--- config.mk ---
export PLATFORM = ihp-sg13g2
export DESIGN_NAME = alu_mc
export DESIGN_NICKNAME = d
export VERILOG_FILES = /design/src/rtl/alu_pkg.sv /design/src/rtl/alu_md_iter.sv /design/src/rtl/alu_mc.sv
export SDC_FILE = /design/constraint.sdc
export NUM_CORES = 1
export LEC_CHECK = 0
export BUFFER_PORTS_ARGS = -buffer_cell sg13g2_buf_2
export CAP_MARGIN = 20
export CORE_MARGIN = 20
export CORE_UTILIZATION = 45
export CTS_BUF_LIST = sg13g2_buf_2
export CTS_CLUSTER_SIZE = 4
export DETAILED_ROUTE_END_ITERATION = 10
export PLACE_DENSITY_LB_ADDON = 0.15
export SYNTH_ARGS = -nofsm -noshare
export SYNTH_HDL_FRONTEND = slang
export SYNTH_SLANG_ARGS = --single-unit
--- constraint.sdc ---
create_clock -name clk_i -period 2.44 [get_ports clk_i]
set_input_delay 0.244 -clock clk_i [delete_from_list [all_inputs] [get_ports clk_i]]
set_output_delay 0.244 -clock clk_i [all_outputs]
set_load 0.02 [all_outputs]
--- src/rtl/alu_pkg.sv ---
// rtl/alu_pkg.sv - shared op codes and FSM state type for the multi-cycle ALU
package alu_pkg;

   // Base set (op[4] = 0); codes 13-15 produce 0.
   localparam logic [4:0] ALU_ADD    = 5'd0;
   localparam logic [4:0] ALU_SUB    = 5'd1;
   localparam logic [4:0] ALU_AND    = 5'd2;
   localparam logic [4:0] ALU_OR     = 5'd3;
   localparam logic [4:0] ALU_XOR    = 5'd4;
   localparam logic [4:0] ALU_SLL    = 5'd5;
   localparam logic [4:0] ALU_SRL    = 5'd6;
   localparam logic [4:0] ALU_SRA    = 5'd7;
   localparam logic [4:0] ALU_EQ     = 5'd8;
   localparam logic [4:0] ALU_ULT    = 5'd9;
   localparam logic [4:0] ALU_UGTE   = 5'd10;
   localparam logic [4:0] ALU_SLT    = 5'd11;
   localparam logic [4:0] ALU_SGTE   = 5'd12;

   // M-extension (op[4] = 1, op[3] = 0); codes 24-31 produce 0 in one cycle.
   localparam logic [4:0] ALU_MUL    = 5'd16;
   localparam logic [4:0] ALU_MULH   = 5'd17;
   localparam logic [4:0] ALU_MULHSU = 5'd18;
   localparam logic [4:0] ALU_MULHU  = 5'd19;
   localparam logic [4:0] ALU_DIV    = 5'd20;
   localparam logic [4:0] ALU_DIVU   = 5'd21;
   localparam logic [4:0] ALU_REM    = 5'd22;
   localparam logic [4:0] ALU_REMU   = 5'd23;

   typedef enum logic [1:0] {
      IDLE = 2'd0,
      CALC = 2'd1,
      FIX  = 2'd2,
      DONE = 2'd3
   } alu_state_e;

endpackage

--- src/rtl/alu_md_iter.sv ---
// rtl/alu_md_iter.sv - iterative shift-add multiplier / restoring divider with sign fixup
//
// Ports:
//   clk_i, reset_i   clock, synchronous active-high reset
//   flush_i          stops any iteration in progress (counter cleared)
//   start_i          load operands and begin XLEN iterations
//   op_i, a_i, b_i   M-extension op and operands, sampled only on start_i
//   last_o           high during the final iteration (counter == 1)
//   result_o         sign-corrected result, valid once iterations have finished
module alu_md_iter
   import alu_pkg::*;
#(
   parameter int XLEN = 32
) (
   input  logic            clk_i,
   input  logic            reset_i,
   input  logic            flush_i,
   input  logic            start_i,
   input  logic [4:0]      op_i,
   input  logic [XLEN-1:0] a_i,
   input  logic [XLEN-1:0] b_i,
   output logic            last_o,
   output logic [XLEN-1:0] result_o
);

   localparam int CW = $clog2(XLEN + 1);

   logic [CW-1:0]   cnt_q;
   logic [4:0]      op_q;
   logic [XLEN-1:0] acc_q;    // product high half / partial remainder
   logic [XLEN-1:0] lo_q;     // product low half (multiplier) / dividend->quotient
   logic [XLEN-1:0] opnd_q;   // |multiplicand| / |divisor|
   logic [XLEN-1:0] a_q;      // original a, needed for REM by zero and DIV overflow
   logic            neg_a_q, neg_b_q, b_zero_q, b_m1_q;

   logic            sign_a, sign_b, neg_a, neg_b;
   logic [XLEN-1:0] mag_a, mag_b;
   logic [XLEN:0]   mul_sum, div_sh, div_diff;
   logic [XLEN-1:0] acc_d, lo_d;

   assign sign_a = (op_i == ALU_MUL) || (op_i == ALU_MULH) || (op_i == ALU_MULHSU) ||
                   (op_i == ALU_DIV) || (op_i == ALU_REM);
   assign sign_b = (op_i == ALU_MUL) || (op_i == ALU_MULH) ||
                   (op_i == ALU_DIV) || (op_i == ALU_REM);
   assign neg_a  = sign_a & a_i[XLEN-1];
   assign neg_b  = sign_b & b_i[XLEN-1];
   assign mag_a  = neg_a ? -a_i : a_i;
   assign mag_b  = neg_b ? -b_i : b_i;

   // One iteration. Multiply shifts the running product right; divide shifts
   // the dividend into the remainder and subtracts when it does not go negative.
   assign mul_sum  = {1'b0, acc_q} + {1'b0, (lo_q[0] ? opnd_q : '0)};
   assign div_sh   = {acc_q, lo_q[XLEN-1]};
   assign div_diff = div_sh - {1'b0, opnd_q};

   always_comb begin
      acc_d = acc_q;
      lo_d  = lo_q;
      if (op_q[2]) begin
         if (!div_diff[XLEN]) begin
            acc_d = div_diff[XLEN-1:0];
            lo_d  = {lo_q[XLEN-2:0], 1'b1};
         end else begin
            acc_d = div_sh[XLEN-1:0];
            lo_d  = {lo_q[XLEN-2:0], 1'b0};
         end
      end else begin
         acc_d = mul_sum[XLEN:1];
         lo_d  = {mul_sum[0], lo_q[XLEN-1:1]};
      end
   end

   always_ff @(posedge clk_i) begin
      if (reset_i) begin
         cnt_q    <= '0;
         op_q     <= '0;
         acc_q    <= '0;
         lo_q     <= '0;
         opnd_q   <= '0;
         a_q      <= '0;
         neg_a_q  <= 1'b0;
         neg_b_q  <= 1'b0;
         b_zero_q <= 1'b0;
         b_m1_q   <= 1'b0;
      end else if (flush_i) begin
         cnt_q <= '0;
      end else if (start_i) begin
         cnt_q    <= CW'(XLEN);
         op_q     <= op_i;
         acc_q    <= '0;
         lo_q     <= mag_a;
         opnd_q   <= mag_b;
         a_q      <= a_i;
         neg_a_q  <= neg_a;
         neg_b_q  <= neg_b;
         b_zero_q <= (b_i == '0);
         b_m1_q   <= (b_i == '1);
      end else if (cnt_q != '0) begin
         cnt_q <= cnt_q - CW'(1);
         acc_q <= acc_d;
         lo_q  <= lo_d;
      end
   end

   assign last_o = (cnt_q == CW'(1));

   logic [2*XLEN-1:0] prod, prod_fix;
   logic [XLEN-1:0]   quo_fix, rem_fix;
   logic              ovf;

   assign prod     = {acc_q, lo_q};
   assign prod_fix = (neg_a_q ^ neg_b_q) ? -prod : prod;
   assign quo_fix  = (neg_a_q ^ neg_b_q) ? -lo_q : lo_q;
   assign rem_fix  = neg_a_q ? -acc_q : acc_q;   // remainder takes the dividend's sign
   assign ovf      = ((op_q == ALU_DIV) || (op_q == ALU_REM)) && b_m1_q &&
                     (a_q == {1'b1, {(XLEN-1){1'b0}}});

   always_comb begin
      result_o = '0;
      case (op_q)
         ALU_MUL:                         result_o = prod_fix[XLEN-1:0];
         ALU_MULH, ALU_MULHSU, ALU_MULHU: result_o = prod_fix[2*XLEN-1:XLEN];
         ALU_DIV, ALU_DIVU:               result_o = b_zero_q ? '1 : (ovf ? a_q : quo_fix);
         ALU_REM, ALU_REMU:               result_o = b_zero_q ? a_q : (ovf ? '0 : rem_fix);
         default:                         result_o = '0;
      endcase
   end

endmodule

--- src/rtl/alu_mc.sv ---
// rtl/alu_mc.sv - multi-cycle integer ALU with base RV32 ops and M-extension
//
// Ports:
//   clk_i, reset_i         clock, synchronous active-high reset
//   flush_i                kills any in-flight or held operation (result kept)
//   in_valid_i/in_ready_o  operation handshake; ready only in IDLE
//   op_i, a_i, b_i         op code and operands, sampled on accept only
//   out_valid_o/out_ready_i result handshake
//   result_o               registered result
//   busy_o                 unit not idle
module alu_mc
   import alu_pkg::*;
#(
   parameter int XLEN = 32
) (
   input  logic            clk_i,
   input  logic            reset_i,
   input  logic            flush_i,
   input  logic            in_valid_i,
   output logic            in_ready_o,
   input  logic [4:0]      op_i,
   input  logic [XLEN-1:0] a_i,
   input  logic [XLEN-1:0] b_i,
   output logic            out_valid_o,
   input  logic            out_ready_i,
   output logic [XLEN-1:0] result_o,
   output logic            busy_o
);

   localparam int SHW = $clog2(XLEN);

   alu_state_e      state_q, state_d;
   logic [XLEN-1:0] result_q, result_d;
   logic [XLEN-1:0] base_res, md_result;
   logic [SHW-1:0]  shamt;
   logic            md_start, md_last, is_m_op;

   assign shamt   = b_i[SHW-1:0];
   assign is_m_op = op_i[4] & ~op_i[3];

   always_comb begin
      base_res = '0;
      case (op_i)
         ALU_ADD:  base_res = a_i + b_i;
         ALU_SUB:  base_res = a_i - b_i;
         ALU_AND:  base_res = a_i & b_i;
         ALU_OR:   base_res = a_i | b_i;
         ALU_XOR:  base_res = a_i ^ b_i;
         ALU_SLL:  base_res = a_i << shamt;
         ALU_SRL:  base_res = a_i >> shamt;
         ALU_SRA:  base_res = $unsigned($signed(a_i) >>> shamt);
         ALU_EQ:   base_res = {{(XLEN-1){1'b0}}, a_i == b_i};
         ALU_ULT:  base_res = {{(XLEN-1){1'b0}}, a_i < b_i};
         ALU_UGTE: base_res = {{(XLEN-1){1'b0}}, a_i >= b_i};
         ALU_SLT:  base_res = {{(XLEN-1){1'b0}}, $signed(a_i) < $signed(b_i)};
         ALU_SGTE: base_res = {{(XLEN-1){1'b0}}, $signed(a_i) >= $signed(b_i)};
         default:  base_res = '0;
      endcase
   end

   always_comb begin
      state_d  = state_q;
      result_d = result_q;
      md_start = 1'b0;
      case (state_q)
         IDLE: begin
            if (in_valid_i) begin
               if (is_m_op) begin
                  md_start = 1'b1;
                  state_d  = CALC;
               end else begin
                  // Base op, or an undefined code that resolves to 0 in one cycle.
                  result_d = base_res;
                  state_d  = DONE;
               end
            end
         end
         CALC: if (md_last) state_d = FIX;
         FIX: begin
            result_d = md_result;
            state_d  = DONE;
         end
         DONE: if (out_ready_i) state_d = IDLE;
         default: state_d = IDLE;
      endcase
   end

   always_ff @(posedge clk_i) begin
      if (reset_i) begin
         state_q  <= IDLE;
         result_q <= '0;
      end else if (flush_i) begin
         state_q  <= IDLE;
      end else begin
         state_q  <= state_d;
         result_q <= result_d;
      end
   end

   alu_md_iter #(.XLEN(XLEN)) u_md (
      .clk_i    (clk_i),
      .reset_i  (reset_i),
      .flush_i  (flush_i),
      .start_i  (md_start),
      .op_i     (op_i),
      .a_i      (a_i),
      .b_i      (b_i),
      .last_o   (md_last),
      .result_o (md_result)
   );

   assign in_ready_o  = (state_q == IDLE);
   assign out_valid_o = (state_q == DONE);
   assign busy_o      = (state_q != IDLE);
   assign result_o    = result_q;

endmodule

-- Word-level counts from Yosys, hierarchy flattened
Cells that the tools add are included.
- input port bits: 74
- output and inout port bits: 35
- register bits: 177
- logic and storage cells: 133
- reduce and logical (&&, ||, !) cells: 25
- bitwise logic cells: 9
- equality and inequality tests: 36
- shifts and indexed selects: 3
- $add $sub $neg: 10
- muxes and demuxes: 33
- magnitude comparators: 4
- operators by type and width (kind ; count):
    2-to-1 mux 32 bit ; 18
    case mux 32 bit (13 select lines) ; 1
    negator 32 bit ; 4
    case mux 32 bit (4 select lines) ; 1
    == test 5 bit, second input constant ; 13
    == test 32 bit, second input constant ; 2
    greater-or-equal comparator 32 bit ; 2
    < comparator 32 bit ; 2
    2-to-1 mux 64 bit ; 1
    negator 64 bit ; 1
    case mux 32 bit (2 select lines) ; 1
    adder 32 x 32 -> 33 bit ; 1
    subtractor 33 x 32 -> 33 bit ; 1
    adder 32 bit ; 1
    AND 32 bit ; 1
    == test 32 bit ; 1
    logical NOT 32 bit ; 1
    bitwise OR 32 bit ; 1
    left shift 32 x 5 -> 32 bit ; 1
    >> shifter 32 x 5 -> 32 bit ; 1
    >>> shifter 32 x 5 -> 32 bit ; 1
    subtractor 32 bit ; 1
    XOR 32 bit ; 1
    == test 5 x 4 -> 1 bit, second input constant ; 5
    27 further kinds ; 57

-- Logic depth before layout (Yosys ltp)
Gate-level depths: netlist of run 1.
- depth in word-level cells: 8
- depth in mapped cells: 22
- depth with buffers taken out: 14

-- Modules after synthesis
Synthesis of run 1 repeated with hierarchy kept, for this count alone.
- cells, all modules: 3997
- area total of the unflattened synthesis: 46289.5 um^2
- modules (own cells, without submodules) (module ; cells an instance ; instances ; area each (um^2) ; sequential area each (um^2)):
    alu_md_iter ; 2337 ; 1 ; 27960.5 ; 7005.4
    alu_mc ; 1660 ; 1 ; 18329.0 ; 1665.6

-- Worst setup path before layout of run 1
Ideal clock, no wire load.
- kind: register -> register
- start: reg u_md.lo_q[1]
- end: reg result_q[29] (netlist: result_o[29])
- slack: 0.000 ns
- arrival time: 2.314 ns
- data required time: 2.314 ns
- clock period less this slack: 2.440 ns
- cell stages (with the launch flop): 20
- cell sequence: dfrbpq_1 > buf_8 > or4_1 > buf_4 > nor4_2 > nand4_1 > buf_4 > nor4_2 > nand3b_1 > or2_1 > or2_1 > buf_4 > nand3b_1 > buf_4 > buf_16 > o21ai_1 > xnor2_1 > a221oi_1 > or3_1 > a21oi_1
- longest elaborated chain between the ends: 6
- elaborated cells between the ends (all ways): 8
- classes of those cells: add/sub: 2; mux: 6
- RTL lines (element ; RTL line ; RTL):
    start, declared ; alu_md_iter.sv:31 ; logic [XLEN-1:0] lo_q;
    start signal, assigned ; alu_md_iter.sv:91 ; lo_q <= mag_a;
    start signal, assigned ; alu_md_iter.sv:101 ; lo_q <= lo_d;
    negator 32 bit ; alu_md_iter.sv:113 ; assign quo_fix = (neg_a_q ^ neg_b_q) ? -lo_q : lo_q;
    2-to-1 mux 32 bit ; alu_md_iter.sv:113 ;
    2-to-1 mux 32 bit (2 in series) ; alu_md_iter.sv:123 ; ALU_DIV, ALU_DIVU: result_o = b_zero_q ? '1 : (ovf ? a_q : quo_fix);
    case mux 32 bit (4 select lines) * ; alu_md_iter.sv:120 ; case (op_q)
    case mux 32 bit (2 select lines) * ; alu_mc.sv:65 ; case (state_q)
    end signal, assigned ; alu_mc.sv:96 ; result_q <= result_d;
    end, declared ; alu_mc.sv:33 ; logic [XLEN-1:0] result_q, result_d;
Every way passes the cells marked *; elsewhere a longest branch is shown, timed or not.
A chain may end at the register's enable or synchronous reset.

-- Final worst setup path of run 1
- start: reg u_md.lo_q[31]
- end: reg u_md.acc_q[1]
- longest elaborated chain between the ends: 5
- RTL lines (element ; RTL line ; RTL):
    subtractor 33 x 32 -> 33 bit ; alu_md_iter.sv:54 ; assign div_diff = div_sh - {1'b0, opnd_q};
    2-to-1 mux 32 bit ; alu_md_iter.sv:60 ; if (!div_diff[XLEN]) begin
    2-to-1 mux 32 bit ; alu_md_iter.sv:59 ; if (op_q[2]) begin
    2-to-1 mux 32 bit ; alu_md_iter.sv:98 ; end else if (cnt_q != '0) begin
    2-to-1 mux 32 bit ; alu_md_iter.sv:87 ; end else if (start_i) begin
    end signal, assigned ; alu_md_iter.sv:77 ; acc_q <= '0;
    end signal, assigned ; alu_md_iter.sv:90 ; acc_q <= '0;
    end signal, assigned ; alu_md_iter.sv:100 ; acc_q <= acc_d;
    end, declared ; alu_md_iter.sv:30 ; logic [XLEN-1:0] acc_q;
Every way passes these cells. The select of a mux whose other input is x is not followed.

==> impl_metrics.py, run 1 <==
metrics = {
    "cts": {
        "clk_pin_slew_ns": 0.08,
        "clock_path_buffers": 3,
        "worstSkewPairLatency_ns": 0.59,
        "cts.sinks": 177,
        "cts_root_buf": "buf_2",
        "cts_max_level": 5,
        "cts_made_buffers": 49,
        "tritoncts": "built",
    },
    "synth": {
        "synth-seq-cells": 177,
        "ys_seq_area_share_pct": 18.84,
        "syn_area_um2": 46030,
        "synth_warnings": 1,
        "ys_types": 38,
        "synth_cells": 4021,
        "syn_area_per_cell_um2": 11.45,
    },
    "detailed_routing": {
        "postRouteWirelength_mm": 153.6,
        "drc": 0,
        "vias": 32410,
        "routedWlPerCell_um": 30.93,
        "dr.pass1.iters": 5,
        "ant_nets": 0,
        "drtIter0Drc": 2764,
        "vias_per_cell": 6.528,
    },
    "setup_path": {
        "timing.rr.end": "u_md.acc_q[1]",
        "r2r_slack_ns": -0.23,
        "reg2reg_depth": 31,
        "required_ns": 2.90,
        "crit_fanout": 3,
        "slowest_stage": "dfrbpq_2",
        "r2r_start": "u_md.lo_q[31]",
        "cp-end-kind": "register",
        "path_class": "register to register",
        "worstPathArrival_ns": 3.14,
        "crit_top_cell": "buf_1",
        "crit_path_start_kind": "register",
        "slowest_delay_ns": 0.22,
    },
    "hold_path": {
        "min_delay_worst_endpoint": "u_md.a_q[12]",
        "holdPathStages": 4,
        "hold_start": "a_i[12]",
        "hp-class": "input pin to register",
    },
    "grt": {
        "grt_overflow": 0,
        "antenna_found_initial": 0,
        "grt_pass1_vias": 30080,
        "grt_pass1_wl_mm": 221.0,
        "grt_max_degree": 17,
        "grt_usage_pct": 15.05,
    },
    "floorplan": {
        "die_height_um": 359.8,
        "n_tap_cell": 0,
        "start_util_pct": 45.97,
        "io_pins": 109,
        "core_um2": 100100,
        "row_count": 83,
        "dieArea_um2": 129500,
        "chipWidth_um": 359.8,
    },
    "layout": {
        "num-fill-cells": 6270,
        "final_util_pct": 54.35,
        "finalNetCount": 5026,
        "layout_common_cells": "950 x buf_1, 457 x nand2_1, 424 x nor2_1, 386 x o21ai_1, 360 x a21oi_1",
        "syn2layout_area_growth_pct": 18.25,
        "final_layout_size_suffix_gt1_share_pct": 9.507,
        "layout_commonest_cell": "buf_1",
        "seqCellArea_um2": 8687,
        "multiInputGateArea_um2": 32660,
        "diodes": 0,
    },
    "power_and_ir_drop": {
        "peakVddDrop_mv": 15.16,
        "p_leak_nw": 3023,
        "power_density_nw_per_um2": 169.2,
    },
    "outcome": {
        "violations": "max-fanout violations, negative setup slack",
        "status": "finished, violations left",
    },
    "timing": {
        "rsz0062_at_grt": "yes",
        "drv_fanout": 1,
        "fmax_mhz": 373.9,
        "finalCriticalPeriod_ns": 2.675,
        "fin_crit_sh_pct": 109.6,
        "finClkSkew_ns": 0.03522,
        "setup_viol": 30,
        "timing.final.max_slew_violations": 0,
        "fin_ws_ns": -0.2345,
        "max-slew-margin-rel_pct": 80.95,
        "finalHoldViolations": 0,
        "tightestPinTransition_ns": 0.4776,
    },
    "placed_design": {
        "place_congestion": 0.6005,
        "portBuffers": 108,
        "hpwl_mm": 127.5,
        "dp_slack_ns": -0.3050,
    },
    "run": {
        "drv_cap": 0,
    },
}
## layout make-up
cell class,count,share of cell area [%]
tie cells,177,2.360
inverters,114,1.150
repair buffers,1264,19.56
flip-flops and latches,177,15.96
clock buffers,49,0.8166
multi-input cells,3169,60.01
clock inverters,15,0.1500
## Yosys cell counts
cell      number  area, um^2
a21o_1        53       673.1
a21oi_1      406        3683
a21oi_2        2       29.03
a221oi_1     100        1452
a22oi_1      120        1302
and2_1        60       544.3
and3_1        20       254.0
and4_1        12       174.2
buf_1        432        3135
buf_16         1       45.36
buf_2         90       816.5
buf_4         31       450.0
buf_8          6       141.5
dfrbpq_1     177        8671
inv_1        111       604.2
inv_2          3       21.77
mux2_1       138        2504
mux4_1        10       381.0
nand2_1      470        3411
nand2_2        1       10.89
nand2b_1      87       789.3
nand3_1      117        1061
nand3b_1      28       355.6
nand4_1       44       479.0
nor2_1       433        3143
nor2_2         2       21.77
nor2b_1       65       589.7
nor3_1       144        1306
nor3_2        11       179.6
nor4_1        53       577.0
nor4_2        10       217.7
o21ai_1      386        3502
or2_1         40       362.9
or3_1         27       342.9
or4_1         12       174.2
tiehi          1       7.258
xnor2_1      235        3411
xor2_1        83        1205
## where the power goes
| group | internal, mW | total, mW | switching [mW] |
|---|---|---|---|
| Clock | 0.421 | 1.24 | 0.812 |
| Combinational | 1.64 | 3.81 | 2.17 |
| Sequential | 4.07 | 4.16 | 0.0923 |
| Total | 6.13 | 9.21 | 3.08 |
## sequential cells by signal, indices dropped and copies added (netlist names)
signal	flops
result_o	32
state_q	2
u_md.a_q	32
u_md.acc_q	32
u_md.b_m1_q	1
u_md.b_zero_q	1
u_md.cnt_q	6
u_md.lo_q	32
u_md.neg_a_q	1
u_md.neg_b_q	1
u_md.op_q	5
u_md.opnd_q	32
## kinds of logic after synthesis
group,share of synthesized area [%]
multiplexers,6.268
AND/OR/NAND/NOR,30.40
XOR/XNOR,10.03
buffers and inverters,11.33
other,0.01577
flip-flops,18.84
AO/OA/AOI/OAI,23.12
## worst max path at each step
stage                        startpoint              end  slack [ns]  cells after the start
after floorplan            u_md.lo_q[1]     result_o[29]        0.04                     19
after global placement           b_i[0]  u_md.opnd_q[29]       -0.28                     15
after detailed placement         b_i[1]  u_md.opnd_q[27]       -0.30                     16
after CTS                  u_md.lo_q[3]     result_o[25]       -0.06                     18
after global routing      u_md.lo_q[31]    u_md.acc_q[1]       -0.36                     31
final                     u_md.lo_q[31]    u_md.acc_q[1]       -0.23                     31
## metal layers
metal,GRT usage [%],routed length (um),part of all wire (%)
Metal5,0,125,0.081
Metal4,1.789,15850,10
Metal3,23.71,67270,44
Metal2,36.06,70340,46
## per-stage QoR
| step | setup TNS, ns | power [mW] | hold slack, ns | instance area [um^2] | instances |
|---|---|---|---|---|---|
| after floorplan | 0 | 6.453 | 0.2522 | 47310 | 4197 |
| after global placement | -9.081 | 7.490 | 0.2648 | 51460 | 4741 |
| after detailed placement | -11.63 | 7.510 | 0.2654 | 51460 | 4741 |
| after CTS | -0.1128 | 8.796 | 0.01039 | 53080 | 4896 |
| after global routing | -9.512 | 9.636 | 0.002136 | 54430 | 4965 |
| final | -1.195 | 9.208 | 0.08442 | 54430 | 4965 |
## timing repair
action,CTS,global route
setup buffers,80,80
gates resized for setup,61,129
hold buffers,16,10
pin swaps,56,117
endpoints found under the hold margin,17,12
setup endpoints to repair,60,69
## worst max-delay path: cells and delay by family (launching register included)
family	cells	cell delay [ns]
xor gates and xnor gates	1	0.14
DFF	1	0.22
AOI/OAI and AO/OA	2	0.13
and+or+nand+nor	2	0.17
buffers and inverters	26	1.89
Power figures use the tool's default switching activity.
==> inputs of run 2 (changes only) <==
==> constraint.sdc (replaced) <==
create_clock -name clk_i -period 3 [get_ports clk_i]
set_input_delay 0.3 -clock clk_i [delete_from_list [all_inputs] [get_ports clk_i]]
set_output_delay 0.3 -clock clk_i [all_outputs]
set_load 0.02 [all_outputs]
==> impl_metrics.py, run 2 (synthesis results as in run 1) <==
metrics = {
    "detailed_routing": {
        "routedWlPerCell_um": 33.35,
        "wl_metal3_mm": 64.39,
        "drc": 0,
        "postRouteWirelength_mm": 146.6,
        "vias_per_cell": 6.842,
        "dr.pass1.iters": 5,
        "vias": 30070,
        "drtIter0Drc": 2686,
        "drt-metal2-wl_mm": 65.39,
        "ant_nets": 0,
        "dr_wl_metal4_mm": 16.37,
    },
    "placed_design": {
        "portBuffers": 108,
        "hpwl_mm": 123.5,
        "dp_slack_ns": -0.05375,
        "placed_cells": 4314,
        "place_congestion": 0.6308,
    },
    "grt": {
        "grt_pass1_vias": 28600,
        "grt_max_degree": 17,
        "antenna_found_initial": 1,
        "grt_pass1_wl_mm": 211.5,
        "grt_overflow": 0,
        "grt_usage_pct": 14.40,
    },
    "cts": {
        "cts.sinks": 177,
        "cts_root_buf": "buf_2",
        "cts_max_level": 5,
        "worstSkewPairLatency_ns": 0.52,
        "clk_pin_slew_ns": 0.07,
        "clock_path_buffers": 3,
        "cts_made_buffers": 49,
        "tritoncts": "built",
    },
    "setup_path": {
        "crit_fanout": 8,
        "slowest_delay_ns": 0.36,
        "worstPathArrival_ns": 3.25,
        "path_class": "input pin to register",
        "critical_path_buf_inv_count": 3,
        "crit_path_start_kind": "input pin",
        "required_ns": 3.36,
        "crit_chain": "dlygate4sd3_1 -> buf_2 -> nand2b_1 -> a221oi_1 -> a21oi_1 -> nor4_2 -> nand2_1 -> a221oi_1 -> buf_2 -> a21oi_1 -> nor2_1 -> o21ai_1 -> a22oi_1 -> mux2_1 -> a221oi_1 -> or3_1 -> a21oi_1",
        "slowest_stage": "dlygate4sd3_1",
        "path_delay_family": "compound AO/OA/AOI/OAI gates",
        "cp-end-kind": "register",
    },
    "floorplan": {
        "start_util_pct": 45.97,
        "row_count": 83,
        "core_um2": 100100,
        "die_height_um": 359.8,
        "n_tap_cell": 0,
        "io_pins": 109,
        "chipWidth_um": 359.8,
        "dieArea_um2": 129500,
    },
    "layout": {
        "layout_commonest_cell": "buf_1",
        "diodes": 0,
        "finalNetCount": 4455,
        "finalNonFillerCells": 4394,
        "layout_common_cells": "523 x buf_1, 469 x nand2_1, 433 x nor2_1, 405 x a21oi_1, 386 x o21ai_1",
        "syn2layout_area_growth_pct": 5.995,
        "final_layout_size_suffix_gt1_share_pct": 5.644,
    },
    "timing": {
        "setup_viol": 0,
        "drv_fanout": 1,
        "fmax_mhz": 346.3,
        "hold_ws_ns": 0.1126,
        "timing.final.max_slew_violations": 0,
        "finalCriticalPeriod_ns": 2.888,
        "fin_crit_sh_pct": 96.26,
        "fin_ws_ns": 0.1122,
        "tightestPinTransition_ns": 0.4645,
        "max-slew-margin-rel_pct": 81.48,
        "finalHoldViolations": 0,
        "finClkSkew_ns": 0.04916,
        "rsz0062_at_grt": "yes",
    },
    "hold_path": {
        "hp-class": "input pin to register",
    },
    "power_and_ir_drop": {
        "peakVddDrop_mv": 7.681,
        "power_density_nw_per_um2": 141.3,
        "p_leak_nw": 3314,
    },
    "run": {
        "drv_cap": 0,
    },
    "outcome": {
        "status": "finished, violations left",
        "violations": "max-fanout violations",
    },
}
## run 2: changes by cell type in the layout (fill, tap and decap cells not counted), sizes merged
cell | previous run | this run
buf | 1287 | 734
dlygate4sd3 | 26 | 8
## run 2: cell type report
type	count	area, um^2
timing repair buffer	693	5501
clock inverter	15	81.65
sequential	177	8673
clock buffer	49	444.5
multi-input combinational	3169	32180
fill	6497	51350
tie	177	1285
inverter	114	626.0
## run 2: worst paths after layout
| check | startpoint | to | slack (ns) | depth (start not counted) |
|---|---|---|---|---|
| max | a_i[6] | result_o[29] | 0.11 | 17 |
| min | out_ready_i | state_q[0] | 0.11 | 4 |
| max reg2reg | u_md.opnd_q[24] | u_md.acc_q[4] | 0.19 | 17 |
| min reg2reg | u_md.op_q[3] | u_md.op_q[3] | 0.30 | 1 |
## run 2: where the power goes
part           total (mW)  switching (mW)  internal, mW
sequential           3.40           0.100          3.30
clock                1.01           0.669         0.342
combinational        2.48            1.57         0.903
## run 2: what timing repair did
item | CTS | global route
endpoints found under the hold margin | 2 | 6
endpoints found under the setup margin | 6 | 29
setup buffers | 1 | 7
pin swaps | 1 | 6
resized for setup | 0 | 8
hold buffers | 2 | 6
gates cloned | 0 | 0
## run 2: worst min-delay path, stage by stage
cell and delay [ns]:
buf_2 0.05, a21oi_1 0.06, o21ai_1 0.08, a21oi_1 0.07
## run 2: per-layer routing
metal / global-route usage [%] / part of all wire, % / vias to the layer above
Metal3: 22.75 / 44 / 1591
Metal2: 33.52 / 45 / 14030
Metal4: 2.621 / 11 / 71
Metal5: 0 / 0.27 / -
Metal1: - / - / 14380
## run 2: through the flow
step | power [mW] | setup TNS, ns | cell area (um^2) | utilization (%)
floorplan | 5.249 | 0 | 47310 | -
global placement | 5.871 | -0.1118 | 48030 | 47.96
detailed placement | 5.875 | -0.1077 | 48030 | 47.96
CTS | 6.824 | 0 | 48600 | 48.53
global route | 7.214 | -0.02037 | 48790 | 48.72
finish | 6.893 | 0 | 48790 | 48.72
==> inputs of run 3 (changes only) <==
--- a/config.mk
+++ b/config.mk
@@ -12,7 +12,9 @@
 export CTS_BUF_LIST = sg13g2_buf_2
 export CTS_CLUSTER_SIZE = 4
 export DETAILED_ROUTE_END_ITERATION = 10
+export GPL_ROUTABILITY_DRIVEN = 0
 export PLACE_DENSITY_LB_ADDON = 0.15
+export SETUP_SLACK_MARGIN = 0.5
 export SYNTH_ARGS = -nofsm -noshare
 export SYNTH_HDL_FRONTEND = slang
 export SYNTH_SLANG_ARGS = --single-unit
==> impl_metrics.py, run 3 (synthesis results as in run 1) <==
metrics = {
    "detailed_routing": {
        "dr_wl_metal4_mm": 17.14,
        "drc": 0,
        "routedWlPerCell_um": 33.16,
        "vias_per_cell": 6.823,
        "ant_nets": 0,
        "postRouteWirelength_mm": 149.5,
        "drtIter0Drc": 2883,
        "dr.pass1.iters": 5,
        "drt-metal2-wl_mm": 67.15,
        "vias": 30770,
        "wl_metal3_mm": 64.73,
    },
    "outcome": {
        "status": "finished, violations left",
        "violations": "max-fanout violations",
    },
    "layout": {
        "multiInputGateArea_um2": 32660,
        "syn2layout_area_growth_pct": 10.33,
        "layout_commonest_cell": "buf_1",
        "final_layout_size_suffix_gt1_share_pct": 9.049,
        "finalNetCount": 4570,
        "finalNonFillerCells": 4509,
        "layout_common_cells": "581 x buf_1, 460 x nand2_1, 428 x nor2_1, 386 x o21ai_1, 357 x a21oi_1",
        "seqCellArea_um2": 8704,
        "num-fill-cells": 6373,
        "design_area_um2": 50790,
        "diodes": 0,
    },
    "grt": {
        "grt_usage_pct": 14.54,
        "grt_pass1_wl_mm": 213.6,
        "grt_overflow": 0,
        "grt_max_degree": 17,
        "antenna_found_initial": 1,
        "grt_pass1_vias": 28900,
    },
    "floorplan": {
        "chipWidth_um": 359.8,
        "start_util_pct": 45.97,
        "die_height_um": 359.8,
        "dieArea_um2": 129500,
        "core_um2": 100100,
        "io_pins": 109,
        "n_tap_cell": 0,
        "row_count": 83,
    },
    "timing": {
        "rsz0062_at_grt": "yes",
        "fmax_mhz": 350.2,
        "setup_viol": 0,
        "finalHoldViolations": 0,
        "tns_ns": 0,
        "fin_crit_sh_pct": 95.19,
        "finalCriticalPeriod_ns": 2.856,
        "finClkSkew_ns": 0.04973,
        "drv_fanout": 1,
        "tightestPinTransition_ns": 0.5900,
        "timing.final.max_slew_violations": 0,
        "max-slew-margin-rel_pct": 76.47,
    },
    "power_and_ir_drop": {
        "p_clk_share_pct": 13.5,
        "peakVddDrop_mv": 7.719,
        "p_int_mw": 4.954,
        "p_switching_mw": 2.531,
        "power.total_mw": 7.488,
        "power_frac_seq_pct": 45.5,
        "p_sw_share_pct": 33.79,
        "combPwrFrac_pct": 41.0,
        "p_leak_nw": 3227,
        "power_density_nw_per_um2": 147.4,
    },
    "cts": {
        "clock_path_buffers": 3,
        "worstSkewPairLatency_ns": 0.52,
        "cts.sinks": 177,
        "cts_root_buf": "buf_2",
        "cts_max_level": 5,
        "cts_made_buffers": 49,
        "clk_pin_slew_ns": 0.07,
        "tritoncts": "built",
    },
    "hold_path": {
        "hp-class": "input pin to register",
        "holdPathStages": 4,
    },
    "setup_path": {
        "crit_fanout": 4,
        "cp-end-kind": "register",
        "cp-endpoint": "result_o[26]",
        "timing.rr.end": "result_o[26]",
        "crit_start": "u_md.lo_q[2]",
        "crit_path_start_kind": "register",
        "reg2reg_depth": 24,
        "r2r_slack_ns": 0.14,
        "path_class": "register to register",
        "required_ns": 3.37,
        "r2r_start": "u_md.lo_q[2]",
        "worstPathArrival_ns": 3.22,
    },
    "run": {
        "drv_cap": 0,
    },
    "placed_design": {
        "placed_cells": 4314,
        "hpwl_mm": 123.5,
        "placed_cell_area_um2": 48030,
        "portBuffers": 108,
    },
}
## run 3: changes by cell type in the layout (fill, tap and decap cells not counted), sizes merged
cell and change:
buf +115
## run 3: area by class of cell
cell class                 count  share of cell area, %
clock inverter                15                 0.1608
inverter                     114                  1.247
sequential                   177                  17.14
timing repair buffer         808                  13.75
tie                          177                  2.529
clock buffer                  49                 0.8752
multi-input combinational   3169                  64.30
## run 3: metrics by stage
stage	hold slack [ns]	utilization [%]	setup WS, ns
3_5_place_dp	0.2725	47.96	-0.05375
2_1_floorplan	0.2522	-	0.5597
3_3_place_gp	0.2662	47.96	-0.06074
6_report	0.1116	50.72	0.1444
5_1_grt	0.01068	50.72	-0.0007021
4_1_cts	0.001505	49.33	0.3618
## run 3: layer usage
metal / global-route usage, % / share of wire [%] / vias to the layer above
Metal5: 0 / 0.34 / -
Metal4: 2.791 / 11 / 59
Metal3: 22.79 / 43 / 1700
Metal2: 33.90 / 45 / 14390
Metal1: - / - / 14610
## run 3: worst min-delay path by stage
stage	start	to	slack, ns
global route	op_i[1]	result_o[0]	0.01
CTS	a_i[6]	u_md.a_q[6]	0.002
global placement	u_md.op_q[3]	u_md.op_q[3]	0.27
detailed placement	u_md.op_q[3]	u_md.op_q[3]	0.27
floorplan	u_md.op_q[3]	u_md.op_q[3]	0.25
finish	out_ready_i	state_q[0]	0.11
## run 3: critical path: stages (launching register included)
cell	delay [ns]
dfrbpq_1	0.19
or4_1	0.25
nor4_2	0.18
nand4_1	0.13
buf_2	0.13
nor4_2	0.13
buf_1	0.12
buf_1	0.09
buf_1	0.08
buf_1	0.07
buf_2	0.09
buf_2	0.08
buf_1	0.06
buf_1	0.07
buf_1	0.08
buf_1	0.08
buf_2	0.09
buf_8	0.08
buf_16	0.06
a21oi_2	0.05
xor2_1	0.11
a221oi_1	0.31
nor3_1	0.11
a21oi_1	0.08
nor2_1	0.04
## run 3: timing repair
item | 4_1_cts | 5_1_grt
hold buffers | 2 | 6
endpoints found under the setup margin | 63 | 65
pin swaps | 54 | 79
hold endpoints to repair | 2 | 6
setup buffers | 58 | 65
gates resized for setup | 78 | 127
## run 3: power by group through the flow
stage,sequential [mW],combinational (mW),clock [mW]
after floorplan,3.41,1.84,0
final,3.41,3.07,1.01
after detailed placement,3.48,2.40,0
after global placement,3.48,2.39,0
after CTS,3.40,2.62,1.01
after global routing,3.41,3.28,1.12
